This design was run with a modified .lib file in place of the original IHP SG13G2 PDK's. Gate delays, capacitances and power were changed (see the excerpt below), so these are not the results of the original IHP SG13G2. The PDK's .lef, .gds and wire RC files are unchanged.

<file path="config.mk">
export PLATFORM = ihp-sg13g2
export DESIGN_NAME = alu_share_arbiter_flat
export DESIGN_NICKNAME = d
export VERILOG_FILES = /design/src/rtl/alu_share_arbiter_if.sv /design/src/rtl/alu_share_arbiter.sv /design/src/flat_wrapper.sv
export SDC_FILE = /design/constraint.sdc
export NUM_CORES = 1
export LEC_CHECK = 0
export BUFFER_PORTS_ARGS = -buffer_cell sg13g2_buf_2
export CORE_MARGIN = 35
export CORE_UTILIZATION = 45
export CTS_CLUSTER_DIAMETER = 60
export DETAILED_ROUTE_END_ITERATION = 6
export GPL_TIMING_DRIVEN = 0
export LIB_FILES = /design/modified/sg13g2_stdcell_typ_1p20V_25C.lib
export PLACE_DENSITY = 0.8
export SETUP_SLACK_MARGIN = 0.1
export SYNTH_ARGS = -nofsm -noshare
export SYNTH_HDL_FRONTEND = slang
export SYNTH_SLANG_ARGS = --single-unit
export TNS_END_PERCENT = 50
</file>
<file path="constraint.sdc">
create_clock -name clk -period 4.25 [get_ports clk]
set_input_delay 0.6375 -clock clk [delete_from_list [all_inputs] [get_ports clk]]
set_output_delay 0.6375 -clock clk [all_outputs]
set_load 0.02 [all_outputs]
</file>
<file path="src/rtl/alu_share_arbiter_if.sv">
// rtl/alu_share_arbiter_if.sv - request/response bundle between requesters and the ALU share arbiter
//
// Purpose: groups the per-requester request bus (packed NUM_REQ-wide) and the
// single tagged response channel.
// Ports (signals):
//   req_valid/req_ready      NUM_REQ         request handshake, ready is one-hot
//   req_control              NUM_REQ*4       ALU opcode per requester
//   req_imm_en               NUM_REQ*2       operand-2 select per requester
//   req_in_1/req_in_2        NUM_REQ*WORD    register operands
//   req_imm / req_imm_U_J    NUM_REQ*12/20   immediates
//   rsp_valid/rsp_ready      1               response handshake
//   rsp_id                   ID_W            owning requester
//   rsp_data                 WORD            ALU result
//   rsp_take_branch          1               ALU branch decision
// Modports: master = requesters/consumer side, slave = arbiter side.
interface alu_share_arbiter_if #(
    parameter int NUM_REQ   = 2,
    parameter int WORD_SIZE = 32
);
    localparam int ID_W = $clog2(NUM_REQ);

    logic [NUM_REQ-1:0]           req_valid;
    logic [NUM_REQ-1:0]           req_ready;
    logic [NUM_REQ*4-1:0]         req_control;
    logic [NUM_REQ*2-1:0]         req_imm_en;
    logic [NUM_REQ*WORD_SIZE-1:0] req_in_1;
    logic [NUM_REQ*WORD_SIZE-1:0] req_in_2;
    logic [NUM_REQ*12-1:0]        req_imm;
    logic [NUM_REQ*20-1:0]        req_imm_U_J;

    logic                         rsp_valid;
    logic                         rsp_ready;
    logic [ID_W-1:0]              rsp_id;
    logic [WORD_SIZE-1:0]         rsp_data;
    logic                         rsp_take_branch;

    modport master (
        output req_valid, req_control, req_imm_en, req_in_1, req_in_2,
               req_imm, req_imm_U_J, rsp_ready,
        input  req_ready, rsp_valid, rsp_id, rsp_data, rsp_take_branch
    );

    modport slave (
        input  req_valid, req_control, req_imm_en, req_in_1, req_in_2,
               req_imm, req_imm_U_J, rsp_ready,
        output req_ready, rsp_valid, rsp_id, rsp_data, rsp_take_branch
    );
endinterface

</file>
<file path="src/rtl/alu_share_arbiter.sv">
// rtl/alu_share_arbiter.sv - round-robin sharing of one registered ALU among NUM_REQ requesters
//
// Purpose: picks one requester round-robin, latches its operands, drives them
// into the registered ALU for one cycle, then returns the ALU result tagged
// with the requester index. One operation in flight at a time.
// Ports:
//   clk, reset            clock, synchronous active-high reset
//   bus (slave)           request bus and tagged response channel
//   alu_control..alu_imm_U_J   operand registers driving the ALU inputs
//   alu_out, alu_take_branch   ALU results, passed through to the response
//   busy                  state is not IDLE
//   issue_cnt             accepted-request count, wraps silently
module alu_share_arbiter #(
    parameter int NUM_REQ   = 2,
    parameter int WORD_SIZE = 32,
    parameter int ID_W      = $clog2(NUM_REQ),
    parameter int CNT_W     = 16
) (
    input  logic                 clk,
    input  logic                 reset,
    alu_share_arbiter_if.slave   bus,
    output logic [3:0]           alu_control,
    output logic [1:0]           alu_imm_en,
    output logic [WORD_SIZE-1:0] alu_in_1,
    output logic [WORD_SIZE-1:0] alu_in_2,
    output logic [11:0]          alu_imm,
    output logic [19:0]          alu_imm_U_J,
    input  logic [WORD_SIZE-1:0] alu_out,
    input  logic                 alu_take_branch,
    output logic                 busy,
    output logic [CNT_W-1:0]     issue_cnt
);
    localparam logic [3:0] ALU_ADD_I    = 4'd0;
    localparam logic [1:0] ALU_READ_RS2 = 2'd0;

    localparam logic [1:0] IDLE = 2'd0;
    localparam logic [1:0] EXEC = 2'd1;
    localparam logic [1:0] WB   = 2'd2;

    logic [1:0]      state;
    logic [ID_W-1:0] rr_ptr;
    logic [ID_W-1:0] id_q;

    logic            arb_en;
    logic            found;
    logic            handshake;
    logic [ID_W-1:0] grant_idx;
    logic [ID_W:0]   cand;
    logic [ID_W-1:0] next_ptr;

    logic [3:0]           sel_control;
    logic [1:0]           sel_imm_en;
    logic [WORD_SIZE-1:0] sel_in_1;
    logic [WORD_SIZE-1:0] sel_in_2;
    logic [11:0]          sel_imm;
    logic [19:0]          sel_imm_U_J;

    // Arbitration is open in IDLE, and in WB only once the response is taken,
    // so a new op can be granted in the same cycle the previous one retires.
    assign arb_en    = (state == IDLE) || ((state == WB) && bus.rsp_ready);
    assign handshake = arb_en && found;

    // Search upward from rr_ptr with wrap; one extra bit absorbs the carry
    // before folding back into range (NUM_REQ need not be a power of two).
    always_comb begin
        found     = 1'b0;
        grant_idx = '0;
        cand      = '0;
        for (int k = 0; k < NUM_REQ; k++) begin
            cand = {1'b0, rr_ptr} + (ID_W+1)'(k);
            if (cand >= (ID_W+1)'(NUM_REQ)) begin
                cand = cand - (ID_W+1)'(NUM_REQ);
            end
            if (!found && bus.req_valid[cand[ID_W-1:0]]) begin
                found     = 1'b1;
                grant_idx = cand[ID_W-1:0];
            end
        end
    end

    always_comb begin
        sel_control = '0;
        sel_imm_en  = '0;
        sel_in_1    = '0;
        sel_in_2    = '0;
        sel_imm     = '0;
        sel_imm_U_J = '0;
        for (int i = 0; i < NUM_REQ; i++) begin
            if (grant_idx == ID_W'(i)) begin
                sel_control = bus.req_control[i*4 +: 4];
                sel_imm_en  = bus.req_imm_en[i*2 +: 2];
                sel_in_1    = bus.req_in_1[i*WORD_SIZE +: WORD_SIZE];
                sel_in_2    = bus.req_in_2[i*WORD_SIZE +: WORD_SIZE];
                sel_imm     = bus.req_imm[i*12 +: 12];
                sel_imm_U_J = bus.req_imm_U_J[i*20 +: 20];
            end
        end
    end

    assign next_ptr = (grant_idx == ID_W'(NUM_REQ-1)) ? '0 : grant_idx + ID_W'(1);

    assign bus.req_ready = handshake ? (NUM_REQ'(1) << grant_idx) : '0;

    always_ff @(posedge clk) begin
        if (reset) begin
            state       <= IDLE;
            rr_ptr      <= '0;
            id_q        <= '0;
            issue_cnt   <= '0;
            alu_control <= ALU_ADD_I;
            alu_imm_en  <= ALU_READ_RS2;
            alu_in_1    <= '0;
            alu_in_2    <= '0;
            alu_imm     <= '0;
            alu_imm_U_J <= '0;
        end else begin
            if (handshake) begin
                state       <= EXEC;
                rr_ptr      <= next_ptr;
                id_q        <= grant_idx;
                issue_cnt   <= issue_cnt + CNT_W'(1);
                alu_control <= sel_control;
                alu_imm_en  <= sel_imm_en;
                alu_in_1    <= sel_in_1;
                alu_in_2    <= sel_in_2;
                alu_imm     <= sel_imm;
                alu_imm_U_J <= sel_imm_U_J;
            end else if (state == EXEC) begin
                state <= WB;
            end else if ((state == WB) && bus.rsp_ready) begin
                state <= IDLE;
            end
        end
    end

    // Operand registers stay put through WB, so the registered ALU keeps
    // recomputing the same result and rsp_data is stable under backpressure.
    assign bus.rsp_valid       = (state == WB);
    assign bus.rsp_id          = id_q;
    assign bus.rsp_data        = alu_out;
    assign bus.rsp_take_branch = alu_take_branch;
    assign busy                = (state != IDLE);
endmodule

</file>
<file path="src/flat_wrapper.sv">
// flat-port wrapper written by rule: the top's interface ports become plain ports
module alu_share_arbiter_flat 
#(
    parameter int NUM_REQ   = 2,
    parameter int WORD_SIZE = 32,
    parameter int ID_W      = $clog2(NUM_REQ),
    parameter int CNT_W     = 16
)
  (clk, reset, alu_control, alu_imm_en, alu_in_1, alu_in_2, alu_imm, alu_imm_U_J, alu_out, alu_take_branch, busy, issue_cnt, bus_req_valid, bus_req_control, bus_req_imm_en, bus_req_in_1, bus_req_in_2, bus_req_imm, bus_req_imm_U_J, bus_rsp_ready, bus_req_ready, bus_rsp_valid, bus_rsp_id, bus_rsp_data, bus_rsp_take_branch);
  alu_share_arbiter_if #(.NUM_REQ(NUM_REQ), .WORD_SIZE(WORD_SIZE)) bus_i ();
  input  logic clk;
  input  logic reset;
  output logic [3:0] alu_control;
  output logic [1:0] alu_imm_en;
  output logic [WORD_SIZE-1:0] alu_in_1;
  output logic [WORD_SIZE-1:0] alu_in_2;
  output logic [11:0] alu_imm;
  output logic [19:0] alu_imm_U_J;
  input  logic [WORD_SIZE-1:0] alu_out;
  input  logic alu_take_branch;
  output logic busy;
  output logic [CNT_W-1:0] issue_cnt;
  input wire logic [$bits(bus_i.req_valid)-1:0] bus_req_valid;
  input wire logic [$bits(bus_i.req_control)-1:0] bus_req_control;
  input wire logic [$bits(bus_i.req_imm_en)-1:0] bus_req_imm_en;
  input wire logic [$bits(bus_i.req_in_1)-1:0] bus_req_in_1;
  input wire logic [$bits(bus_i.req_in_2)-1:0] bus_req_in_2;
  input wire logic [$bits(bus_i.req_imm)-1:0] bus_req_imm;
  input wire logic [$bits(bus_i.req_imm_U_J)-1:0] bus_req_imm_U_J;
  input wire logic [$bits(bus_i.rsp_ready)-1:0] bus_rsp_ready;
  output wire logic [$bits(bus_i.req_ready)-1:0] bus_req_ready;
  output wire logic [$bits(bus_i.rsp_valid)-1:0] bus_rsp_valid;
  output wire logic [$bits(bus_i.rsp_id)-1:0] bus_rsp_id;
  output wire logic [$bits(bus_i.rsp_data)-1:0] bus_rsp_data;
  output wire logic [$bits(bus_i.rsp_take_branch)-1:0] bus_rsp_take_branch;
  assign bus_i.req_valid = bus_req_valid;
  assign bus_i.req_control = bus_req_control;
  assign bus_i.req_imm_en = bus_req_imm_en;
  assign bus_i.req_in_1 = bus_req_in_1;
  assign bus_i.req_in_2 = bus_req_in_2;
  assign bus_i.req_imm = bus_req_imm;
  assign bus_i.req_imm_U_J = bus_req_imm_U_J;
  assign bus_i.rsp_ready = bus_rsp_ready;
  assign bus_req_ready = bus_i.req_ready;
  assign bus_rsp_valid = bus_i.rsp_valid;
  assign bus_rsp_id = bus_i.rsp_id;
  assign bus_rsp_data = bus_i.rsp_data;
  assign bus_rsp_take_branch = bus_i.rsp_take_branch;
  alu_share_arbiter #(.NUM_REQ(NUM_REQ), .WORD_SIZE(WORD_SIZE), .ID_W(ID_W), .CNT_W(CNT_W)) u_core (.clk(clk), .reset(reset), .bus(bus_i), .alu_control(alu_control), .alu_imm_en(alu_imm_en), .alu_in_1(alu_in_1), .alu_in_2(alu_in_2), .alu_imm(alu_imm), .alu_imm_U_J(alu_imm_U_J), .alu_out(alu_out), .alu_take_branch(alu_take_branch), .busy(busy), .issue_cnt(issue_cnt));
endmodule
</file>
<file path="ihp-sg13g2_excerpts/config.mk">
# Excerpt of ihp-sg13g2/config.mk
# The design's config.mk overrides what is set with ?=.
export DONT_USE_CELLS += \
sg13g2_lgcp_1 \
sg13g2_sighold \
sg13g2_slgcp_1 \
sg13g2_dfrbp_2
export IO_PLACER_V ?= Metal2
export IO_PLACER_H ?= Metal3
export CORE_MARGIN ?= 17.5
export PLACE_DENSITY ?= 0.65
export MIN_ROUTING_LAYER    ?= Metal2
export MAX_ROUTING_LAYER    ?= Metal5
</file>
<file path="ihp-sg13g2_excerpts/tech.lef">
# Excerpt of ihp-sg13g2/lef/sg13g2_tech.lef
LAYER Metal1
  TYPE ROUTING ;
  DIRECTION HORIZONTAL ;
  PITCH 0.42 ;
  WIDTH 0.16 ;
END Metal1
LAYER Metal2
  TYPE ROUTING ;
  DIRECTION VERTICAL ;
  PITCH 0.48 ;
  WIDTH 0.20 ;
END Metal2
LAYER Metal3
  TYPE ROUTING ;
  DIRECTION HORIZONTAL ;
  PITCH 0.42 ;
  WIDTH 0.20 ;
END Metal3
LAYER Metal4
  TYPE ROUTING ;
  DIRECTION VERTICAL ;
  PITCH 0.48 ;
  WIDTH 0.20 ;
END Metal4
LAYER Metal5
  TYPE ROUTING ;
  DIRECTION HORIZONTAL ;
  PITCH 0.42 ;
  WIDTH 0.20 ;
END Metal5
# Excerpt of ihp-sg13g2/lef/sg13g2_stdcell.lef
SITE CoreSite
  CLASS CORE ;
  SIZE 0.48 BY 3.78 ;
END CoreSite
</file>
<file path="ihp-sg13g2_excerpts/setRC.tcl">
# Excerpt of ihp-sg13g2/setRC.tcl
# Resistance in kohm and capacitance in pF, per um of wire. Final timing uses extracted values instead.
set_layer_rc -layer Metal2 -resistance 2.53519E-03 -capacitance 1.69121E-04
set_layer_rc -layer Metal3 -resistance 1.54329E-03 -capacitance 1.82832E-04
set_layer_rc -layer Metal4 -resistance 6.31424E-04 -capacitance 1.66454E-04
set_layer_rc -layer Metal5 -resistance 6.84051E-04 -capacitance 8.57431E-05
set_wire_rc -signal -resistance 2.07259E-03 -capacitance 1.73072E-04
set_wire_rc -clock -resistance 2.48603E-03 -capacitance 1.44812E-04
</file>
<file path="ihp-sg13g2_excerpts/modified/cells.lib">
/* modified .lib (not the original values) */
/* An excerpt, not the whole library; the values are the modified ones that the flow read. It holds,
   for a selection of cell families, the type with the most total area after synthesis. Some cells
   of the worst setup path after synthesis are included. Delay tables are given for some arcs of
   that path, cut to the rows and columns near its slews and loads. The other tables are samples,
   cut to their first index points. Other cells, attributes and tables are omitted. */
/* /design/modified/sg13g2_stdcell_typ_1p20V_25C.lib (modified) */
library (sg13g2_stdcell_typ_1p20V_25C) {
  delay_model : table_lookup;
  capacitive_load_unit (1,pf);
  leakage_power_unit : "1pW";
  time_unit : "1ns";
  voltage_unit : "1V";
  input_threshold_pct_fall : 50;
  input_threshold_pct_rise : 50;
  nom_voltage : 1.2;
  output_threshold_pct_fall : 50;
  output_threshold_pct_rise : 50;
  slew_lower_threshold_pct_fall : 20;
  slew_lower_threshold_pct_rise : 20;
  slew_upper_threshold_pct_fall : 80;
  slew_upper_threshold_pct_rise : 80;
  power_lut_template (POWER_7x7ds1) {
    variable_1 : input_transition_time;
    variable_2 : total_output_net_capacitance;
  }
  lu_table_template (TIMING_DELAY_7x7ds1) {
    variable_1 : input_net_transition;
    variable_2 : total_output_net_capacitance;
  }
  power_lut_template (passive_POWER_7x1ds1) {
    variable_1 : input_transition_time;
  }
  cell (sg13g2_a22oi_1) {
    area : 10.8486;
    cell_leakage_power : 109.703;
    pin (Y) {
      direction : "output";
      function : "!((A1*A2)+(B1*B2))";
      timing () {
        related_pin : "A1";
        timing_sense : negative_unate;
        timing_type : combinational;
        cell_rise (TIMING_DELAY_7x7ds1) {
          index_1 ("0.0186, 0.0966");
          index_2 ("0.001, 0.0234");
          values ( \
            "0.0584013, 0.200394", \
            "0.0885902, 0.236364" \
          );
        }
      }
      internal_power () {
        related_pin : "B2";
        rise_power (POWER_7x7ds1) {
          index_1 ("0.0186, 0.0966");
          index_2 ("0.001, 0.0234");
          values ( \
            "0.00312684, 0.0034221", \
            "0.00280686, 0.00314887" \
          );
        }
      }
    }
    pin (A1) {
      direction : "input";
      capacitance : 0.00366226;
      rise_capacitance : 0.00363507;
      fall_capacitance : 0.00368945;
    }
    pin (A2) {
      direction : "input";
      capacitance : 0.00365291;
      rise_capacitance : 0.00371353;
      fall_capacitance : 0.00359231;
    }
    pin (B1) {
      direction : "input";
      capacitance : 0.00358469;
      rise_capacitance : 0.00374656;
      fall_capacitance : 0.00342283;
    }
    pin (B2) {
      direction : "input";
      capacitance : 0.00355816;
      rise_capacitance : 0.00363297;
      fall_capacitance : 0.00348336;
    }
  }
  cell (sg13g2_and4_1) {
    area : 14.5152;
    cell_leakage_power : 91.1454;
    pin (X) {
      direction : "output";
      function : "(A*B*C*D)";
      timing () {
        related_pin : "C";
        timing_sense : positive_unate;
        timing_type : combinational;
        cell_rise (TIMING_DELAY_7x7ds1) {
          index_1 ("0.0186, 0.0966, 0.174");
          index_2 ("0.001, 0.0234");
          values ( \
            "0.18045, 0.291126", \
            "0.2181, 0.32916", \
            "0.246796, 0.359383" \
          );
        }
      }
    }
    pin (A) {
      direction : "input";
      capacitance : 0.00213279;
      rise_capacitance : 0.00212076;
      fall_capacitance : 0.00214483;
    }
    pin (B) {
      direction : "input";
      capacitance : 0.00224621;
      rise_capacitance : 0.00227723;
      fall_capacitance : 0.00221518;
    }
    pin (C) {
      direction : "input";
      capacitance : 0.00224207;
      rise_capacitance : 0.00228147;
      fall_capacitance : 0.00220267;
    }
    pin (D) {
      direction : "input";
      capacitance : 0.00224924;
      rise_capacitance : 0.00229713;
      fall_capacitance : 0.00220133;
    }
  }
  cell (sg13g2_buf_16) {
    area : 45.36;
    cell_leakage_power : 1343.83;
    pin (X) {
      direction : "output";
      function : "A";
      timing () {
        related_pin : "A";
        timing_sense : positive_unate;
        timing_type : combinational;
        cell_rise (TIMING_DELAY_7x7ds1) {
          index_1 ("0.0186, 0.0966, 0.174");
          index_2 ("0.001, 0.3744, 0.624");
          values ( \
            "0.0940289, 0.218303, 0.292325", \
            "0.157265, 0.283544, 0.35741", \
            "0.198284, 0.327949, 0.401488" \
          );
        }
      }
    }
    pin (A) {
      direction : "input";
      capacitance : 0.0187549;
      rise_capacitance : 0.0190694;
      fall_capacitance : 0.0184404;
    }
  }
  cell (sg13g2_buf_8) {
    area : 23.5872;
    pin (X) {
      direction : "output";
      function : "A";
      timing () {
        related_pin : "A";
        timing_sense : positive_unate;
        timing_type : combinational;
        cell_rise (TIMING_DELAY_7x7ds1) {
          index_1 ("0.0186, 0.0966, 0.174");
          index_2 ("0.001, 0.1872, 0.312");
          values ( \
            "0.0938623, 0.216234, 0.289931", \
            "0.15738, 0.281728, 0.355174", \
            "0.198704, 0.32635, 0.399638" \
          );
        }
      }
    }
    pin (A) {
      direction : "input";
      capacitance : 0.00942236;
      rise_capacitance : 0.00957974;
      fall_capacitance : 0.00926499;
    }
  }
  cell (sg13g2_dfrbpq_1) {
    area : 48.9888;
    cell_leakage_power : 234.837;
    pin (Q) {
      direction : "output";
      function : "IQ";
      timing () {
        related_pin : "CLK";
        timing_sense : non_unate;
        timing_type : rising_edge;
        cell_rise (TIMING_DELAY_7x7ds1) {
          index_1 ("0.0186, 0.0966, 0.174");
          index_2 ("0.001, 0.0234, 0.039");
          values ( \
            "0.261041, 0.369999, 0.442336", \
            "0.323785, 0.433702, 0.506234", \
            "0.366652, 0.476367, 0.548881" \
          );
        }
      }
    }
    pin (CLK) {
      direction : "input";
      capacitance : 0.00240962;
      rise_capacitance : 0.00258333;
      fall_capacitance : 0.00220696;
      internal_power () {
        rise_power (passive_POWER_7x1ds1) {
          index_1 ("0.0186, 0.0966, 0.174");
          values ( \
            "0.0163493, 0.0157775, 0.0158166" \
          );
        }
      }
    }
    pin (D) {
      direction : "input";
      capacitance : 0.00123507;
      rise_capacitance : 0.00122629;
      fall_capacitance : 0.00124386;
    }
    pin (RESET_B) {
      direction : "input";
      capacitance : 0.00442539;
      rise_capacitance : 0.00443403;
      fall_capacitance : 0.00441819;
    }
    ff (IQ,IQN) {
      clear : "RESET_B'";
      clocked_on : "CLK";
      next_state : "D";
    }
  }
  cell (sg13g2_inv_1) {
    area : 5.4432;
    cell_leakage_power : 54.8128;
    pin (Y) {
      direction : "output";
      function : "!(A)";
      timing () {
        related_pin : "A";
        timing_sense : negative_unate;
        timing_type : combinational;
        cell_rise (TIMING_DELAY_7x7ds1) {
          index_1 ("0.0186, 0.0966");
          index_2 ("0.001, 0.0234, 0.039");
          values ( \
            "0.0199478, 0.08235, 0.124293", \
            "0.0386384, 0.123558, 0.167172" \
          );
        }
      }
    }
    pin (A) {
      direction : "input";
      capacitance : 0.00246601;
      rise_capacitance : 0.00251051;
      fall_capacitance : 0.00242151;
    }
  }
  cell (sg13g2_mux2_1) {
    area : 18.144;
    cell_leakage_power : 167.511;
    pin (X) {
      direction : "output";
      function : "(!S*A0)+(S*A1)";
      timing () {
        related_pin : "A0";
        timing_sense : positive_unate;
        timing_type : combinational;
        cell_rise (TIMING_DELAY_7x7ds1) {
          index_1 ("0.0186, 0.0966");
          index_2 ("0.001, 0.0234");
          values ( \
            "0.0738744, 0.139909", \
            "0.107082, 0.173428" \
          );
        }
      }
    }
    pin (A0) {
      direction : "input";
      capacitance : 0.00261372;
      rise_capacitance : 0.00265363;
      fall_capacitance : 0.0025738;
    }
    pin (A1) {
      direction : "input";
      capacitance : 0.00271153;
      rise_capacitance : 0.00275129;
      fall_capacitance : 0.00267178;
    }
    pin (S) {
      direction : "input";
      capacitance : 0.00474729;
      rise_capacitance : 0.00479079;
      fall_capacitance : 0.00470379;
    }
  }
  cell (sg13g2_nand2b_1) {
    area : 9.072;
    pin (Y) {
      direction : "output";
      function : "!(!A_N*B)";
      timing () {
        related_pin : "A_N";
        timing_sense : positive_unate;
        timing_type : combinational;
        cell_rise (TIMING_DELAY_7x7ds1) {
          index_1 ("0.0186, 0.0966");
          index_2 ("0.001, 0.0234");
          values ( \
            "0.0546944, 0.123441", \
            "0.0897132, 0.159059" \
          );
        }
      }
    }
    pin (A_N) {
      direction : "input";
      capacitance : 0.00280272;
      rise_capacitance : 0.00284012;
      fall_capacitance : 0.00276533;
    }
    pin (B) {
      direction : "input";
      capacitance : 0.00378171;
      rise_capacitance : 0.00392964;
      fall_capacitance : 0.0036338;
    }
  }
  cell (sg13g2_nand3_1) {
    area : 9.072;
    cell_leakage_power : 55.7983;
    pin (Y) {
      direction : "output";
      function : "!(A*B*C)";
      internal_power () {
        related_pin : "C";
        rise_power (POWER_7x7ds1) {
          index_1 ("0.0186, 0.0966");
          index_2 ("0.001, 0.0234, 0.039");
          values ( \
            "0.0021421, 0.00215296, 0.00211687", \
            "0.00194873, 0.00205578, 0.0020505" \
          );
        }
      }
    }
    pin (A) {
      direction : "input";
      capacitance : 0.00359971;
      rise_capacitance : 0.00364467;
      fall_capacitance : 0.00355475;
    }
    pin (B) {
      direction : "input";
      capacitance : 0.00376186;
      rise_capacitance : 0.00389364;
      fall_capacitance : 0.00363009;
    }
    pin (C) {
      direction : "input";
      capacitance : 0.00372396;
      rise_capacitance : 0.00387531;
      fall_capacitance : 0.00357261;
    }
  }
  cell (sg13g2_nor2_1) {
    area : 7.2576;
    cell_leakage_power : 40.6325;
    pin (Y) {
      direction : "output";
      function : "!(A+B)";
      timing () {
        related_pin : "A";
        timing_sense : negative_unate;
        timing_type : combinational;
        cell_rise (TIMING_DELAY_7x7ds1) {
          index_1 ("0.0186, 0.0966");
          index_2 ("0.001, 0.0234");
          values ( \
            "0.0528544, 0.217875", \
            "0.0826694, 0.25709" \
          );
        }
      }
    }
    pin (A) {
      direction : "input";
      capacitance : 0.00364882;
      rise_capacitance : 0.00361462;
      fall_capacitance : 0.00368302;
    }
    pin (B) {
      direction : "input";
      capacitance : 0.00350287;
      rise_capacitance : 0.00359132;
      fall_capacitance : 0.00341441;
    }
  }
  cell (sg13g2_o21ai_1) {
    area : 9.072;
    cell_leakage_power : 60.7872;
    pin (Y) {
      direction : "output";
      function : "!((A1+A2)*B1)";
      timing () {
        related_pin : "A1";
        timing_sense : negative_unate;
        timing_type : combinational;
        cell_rise (TIMING_DELAY_7x7ds1) {
          index_1 ("0.0186, 0.0966");
          index_2 ("0.001, 0.0234");
          values ( \
            "0.0989254, 0.330968", \
            "0.141115, 0.378927" \
          );
        }
      }
    }
    pin (A1) {
      direction : "input";
      capacitance : 0.00401214;
      rise_capacitance : 0.00412237;
      fall_capacitance : 0.00390191;
    }
    pin (A2) {
      direction : "input";
      capacitance : 0.00397531;
      rise_capacitance : 0.00419777;
      fall_capacitance : 0.00375286;
    }
    pin (B1) {
      direction : "input";
      capacitance : 0.00381946;
      rise_capacitance : 0.00392655;
      fall_capacitance : 0.00371237;
    }
  }
  cell (sg13g2_or3_1) {
    area : 12.7008;
    cell_leakage_power : 104.854;
    pin (X) {
      direction : "output";
      function : "(A+B+C)";
      timing () {
        related_pin : "A";
        timing_sense : positive_unate;
        timing_type : combinational;
        cell_rise (TIMING_DELAY_7x7ds1) {
          index_1 ("0.0186, 0.0966, 0.174");
          index_2 ("0.001, 0.0234, 0.039");
          values ( \
            "0.0593919, 0.121621, 0.161834", \
            "0.0970066, 0.159599, 0.199775", \
            "0.12258, 0.186177, 0.226318" \
          );
        }
      }
    }
    pin (A) {
      direction : "input";
      capacitance : 0.00277583;
      rise_capacitance : 0.00278715;
      fall_capacitance : 0.00276452;
    }
    pin (B) {
      direction : "input";
      capacitance : 0.00270456;
      rise_capacitance : 0.00274389;
      fall_capacitance : 0.00266524;
    }
    pin (C) {
      direction : "input";
      capacitance : 0.0025713;
      rise_capacitance : 0.00267435;
      fall_capacitance : 0.00246825;
    }
  }
  cell (sg13g2_tiehi) {
    area : 7.2576;
    cell_leakage_power : 26.1297;
    pin (L_HI) {
      direction : "output";
      function : "1";
    }
  }
  cell (sg13g2_xnor2_1) {
    area : 14.5152;
    cell_leakage_power : 130.494;
    pin (Y) {
      direction : "output";
      function : "!(A^B)";
      timing () {
        related_pin : "A";
        timing_sense : non_unate;
        timing_type : combinational;
        cell_rise (TIMING_DELAY_7x7ds1) {
          index_1 ("0.0186, 0.0966, 0.174");
          index_2 ("0.001, 0.0234, 0.039");
          values ( \
            "0.0549401, 0.188279, 0.27911", \
            "0.0827572, 0.220769, 0.311968", \
            "0.100038, 0.248831, 0.340817" \
          );
        }
      }
    }
    pin (A) {
      direction : "input";
      capacitance : 0.00674615;
      rise_capacitance : 0.00678598;
      fall_capacitance : 0.00670632;
    }
    pin (B) {
      direction : "input";
      capacitance : 0.00610597;
      rise_capacitance : 0.00613153;
      fall_capacitance : 0.00608041;
    }
  }
}
</file>
# results with the modified .lib
# The excerpt's cells in the synthesized netlist
# cell count total_area_um2
set synth_cell_usage {}
lappend synth_cell_usage {dfrbpq_1 122 5976.6}
lappend synth_cell_usage {nand3_1 256 2322.4}
lappend synth_cell_usage {a22oi_1 39 423.1}
lappend synth_cell_usage {buf_16 9 408.2}
lappend synth_cell_usage {buf_8 14 330.2}
lappend synth_cell_usage {mux2_1 11 199.6}
lappend synth_cell_usage {nor2_1 16 116.1}
lappend synth_cell_usage {inv_1 6 32.7}
lappend synth_cell_usage {and4_1 2 29.0}
lappend synth_cell_usage {xnor2_1 2 29.0}
lappend synth_cell_usage {o21ai_1 3 27.2}
lappend synth_cell_usage {or3_1 2 25.4}
lappend synth_cell_usage {nand2b_1 2 18.1}
lappend synth_cell_usage {tiehi 1 7.3}
lappend synth_cell_usage {{types not in the excerpt (19)} 200 1760.0}
lappend synth_cell_usage {total 685 11705.0}

# Worst setup path after synthesis, arc by arc
# OpenSTA, ideal clock, no wires.
dict set report synth_path_start {
  path_type {in2out}
  port_arrival_ns 0.6375
}
# cell arc edges input_slew_ns fanout load_pF arc_delay_ns out_arrival_ns
set synth_path_arcs {}
lappend synth_path_arcs {nand2b_1 {A_N -> Y} {rise -> rise} 0.0000 3 0.0082 0.0684 0.7059}
lappend synth_path_arcs {and4_1 {C -> X} {rise -> rise} 0.0642 1 0.0096 0.2449 0.9509}
lappend synth_path_arcs {buf_8 {A -> X} {rise -> rise} 0.0851 5 0.0360 0.1714 1.1222}
lappend synth_path_arcs {buf_16 {A -> X} {rise -> rise} 0.0573 10 0.1279 0.1680 1.2902}
lappend synth_path_arcs {buf_16 {A -> X} {rise -> rise} 0.0784 10 0.0549 0.1607 1.4509}
dict set report synth_path_end {
  t_arrival_ns 1.4509
  required_ns 3.6125
  slack_ns 2.1616
}

# results with the modified .lib
==> flow_metrics.env <==
export IMPL_synth_seq_cells=122
export IMPL_die_x_um=231
export IMPL_worstPathCellList="nand2b_1 > and4_1 > buf_8 > buf_16 > buf_2 > buf_16 > buf_1 > buf_2"
export IMPL_grt_start_max_net_pins=17
export IMPL_critical_path_top_delay_family="buffers and inverters"
export IMPL_clkLatencyLatePin_ns=0.72
export IMPL_postRouteWirelength_mm=45.1
export IMPL_hold_class="input port to flop"
export IMPL_critPathBufInv=6
export IMPL_maxCapViolCount=0
export IMPL_synth_compound_area_frac=0.0747
export IMPL_grt_overflow=0
export IMPL_finalPower_uw=5260
export IMPL_cp_slowest_stage_delay_ns=0.46
export IMPL_ant_nets=0
export IMPL_skew_ns=0.0237
export IMPL_fin_nets=1524
export IMPL_yosysTopAreaCellShare=0.511
export IMPL_synthSimpleGateAreaFrac=0.270
export IMPL_slew_headroom=0.798
export IMPL_pwr_density_cell_mw_per_mm2=294
export IMPL_placedInstanceArea_sq_mm=0.0163
export IMPL_cts_hold_buf=0
export IMPL_ir_worst_vdd_v=0.00785
export IMPL_finalCritPeriodShare=0.913
export IMPL_end_kind="output pin"
export IMPL_yosys_top_cells_count="256 x nand3_1, 122 x dfrbpq_1, 47 x buf_1"
export IMPL_slowest_stage="buf_2"
export IMPL_cts_buffers=49
export IMPL_wire_per_inst_um=35.1
export IMPL_io_buffer_count=363
export IMPL_critPathMaxFanout=8
export IMPL_finalHoldViolations=0
export IMPL_cts_root_buf="buf_8"
export IMPL_fmax_mhz=258
export IMPL_drv_slew=0
export IMPL_fin_hold_ws_ns=0.197
export IMPL_drive_gt1_frac=0.368
export IMPL_core_sq_mm=0.0249
export IMPL_regToRegStartpoint="u_core.state[1]$_SDFFE_PP0P_"
export IMPL_die_height_um=231
export IMPL_min_from="bus_req_imm_U_J[21]"
export IMPL_first_pass_iters=4
export IMPL_track_usage=0.108
export IMPL_synthDistinctLibCells=33
export IMPL_drv_fanout=1
export IMPL_crit_arrival_ns=3.24
export IMPL_critPathLaunchType="flop"
export IMPL_cts_num_sinks=122
export IMPL_routed_via_count=7126
export IMPL_cts_tree="done"
export IMPL_fp_row_count=41
export IMPL_period_needed_ns=3.88
export IMPL_rsz0062_at_grt="false"
export IMPL_run_status="complete, but fails checks"
export IMPL_clk_path_buf_depth=3
export IMPL_muxShareOfSynthArea=0.0171
export IMPL_grt_pass1_wl_mm=62.4
export IMPL_ys_seq_area_frac=0.511
export IMPL_ys_warn_count=1
export IMPL_vias_per_cell=5.54
export IMPL_syn_cell_area_sq_mm=0.0117
export IMPL_fin_tns_setup_ns=0
export IMPL_setup_violations=0
export IMPL_postCtsSetupRepairBufs=0
export IMPL_violations="max-fanout violations"
export IMPL_synth_xor_area_frac=0.00248
export IMPL_drt_initial_drc_count=406
export IMPL_crit_required_ns=3.61
export IMPL_ios=398
export IMPL_h_tree_depth=5
export IMPL_fin_area_sq_mm=0.0179
export IMPL_synth_largest_area_cell="dfrbpq_1"
export IMPL_tightestPinTransition_ns=0.505
export IMPL_cellLeakagePower_uw=0.361
export IMPL_cp_startpoint="u_core.state[1]$_SDFFE_PP0P_"
export IMPL_drc=0
export IMPL_post_synth_cell_area_avg_sq_um=17.1
export IMPL_antenna_found_initial=0
export IMPL_grt_pass1_vias=7278
export IMPL_clk_pin_slew_ns=0.04
export IMPL_die_area_sq_mm=0.0535
export IMPL_synthCells=685
export IMPL_crit_type="flop to output pin"
export IMPL_initial_core_util=0.470
export IMPL_dp_hpwl_mm=38.3
export IMPL_syn_to_final_growth_pct=52.7
export IMPL_yosysMostFrequentCell="nand3_1"
export IMPL_synthFlopType="dfrbpq_1"
export IMPL_taps=0
export IMPL_n_antenna_cell=0
export IMPL_ys_top_cells_by_area="dfrbpq_1 51%, nand3_1 20%, a22oi_1 3.6%"
export IMPL_place_congestion=0.624
export IMPL_synth_comb_area_leader="simple AND/OR/NAND/NOR gates"
-- per-stage QoR --
stage	utilization	std cells	setup slack, ns
6_report	0.717	1286	0.369
5_1_grt	0.717	1286	0.134
4_1_cts	0.717	1286	0.147
3_5_place_dp	0.655	1231	0.247
3_3_place_gp	0.637	1169	1.73
2_1_floorplan	-	806	2.16
-- power by group --
group	switching, uW	total [uW]	internal, uW
sequential	36.6	2510	2480
combinational	314	644	329
clock	451	2100	1650
total	802	5260	4460
-- layout make-up --
class / instances / area, sq um
Fill cell: 1142 / 7040
Sequential cell: 122 / 5980
Multi-Input combinational cell: 454 / 4260
Timing Repair Buffer: 425 / 3750
Clock buffer: 55 / 1550
Buffer: 101 / 1420
Tie cell: 122 / 885
Inverter: 7 / 43.5
-- timing repair --
action / 4_1_cts / 5_1_grt
gates resized for setup: 1 / 1
endpoints found under the setup margin: 1 / 1
gates cloned: 0 / 0
-- routing by layer --
layer,share of wire,wire [um],track usage
Metal2,0.54,24500,0.281
Metal3,0.41,18600,0.160
Metal5,0,0,0
Metal4,0.046,2100,0.00419
-- cell families (layout without fill, tap and decap cells) --
| family | after synthesis | in the layout |
|---|---|---|
| compound gates | 88 | 88 |
| xor+xnor | 2 | 2 |
| buf+inv | 108 | 588 |
| flops | 122 | 122 |
| mux | 11 | 11 |
| other cells | 1 | 122 |
| simple gates | 353 | 353 |
-- path summary, 6_finish.rpt --
check / to / slack [ns] / cells past startpoint
worst max register to register: u_core.alu_in_2[9]$_SDFFE_PP0P_ / 1.51 / 9
worst max-delay path: bus_req_ready[0] / 0.37 / 8
worst min register to register: u_core.alu_imm_U_J[3]$_SDFFE_PP0P_ / 0.46 / 2
worst min-delay path: u_core.alu_imm_U_J[1]$_SDFFE_PP0P_ / 0.20 / 3
-- tightest hold or removal path: stages --
cell and delay [ns]:
buf_2 0.10, nand3_1 0.04, nand3_1 0.07
-- registers in the layout, indices dropped and copies added (netlist names) --
register            count
u_core.alu_in_2        32
u_core.rr_ptr           1
u_core.issue_cnt       16
u_core.bus.rsp_id       1
u_core.alu_imm_U_J     20
u_core.alu_imm_en       2
u_core.state            2
u_core.alu_imm         12
u_core.alu_in_1        32
u_core.alu_control      4
-- cells in the final DEF, fill, tap and decap left out, drive strengths merged --
cell type  count
inv            7
o21ai          3
nand2b         2
mux2          11
nand3        256
nor2          17
buf          581
a22oi         39
xnor2          2
or2            2
a21o           2
nand3b         2
nor2b         11
nand2         44
and2           2
nand4          3
nor3           6
nor4           3
dfrbpq       122
a21oi         44
or4            1
and4           2
or3            2
tiehi        122
Note: power is estimated with default switching activity, not from simulation.
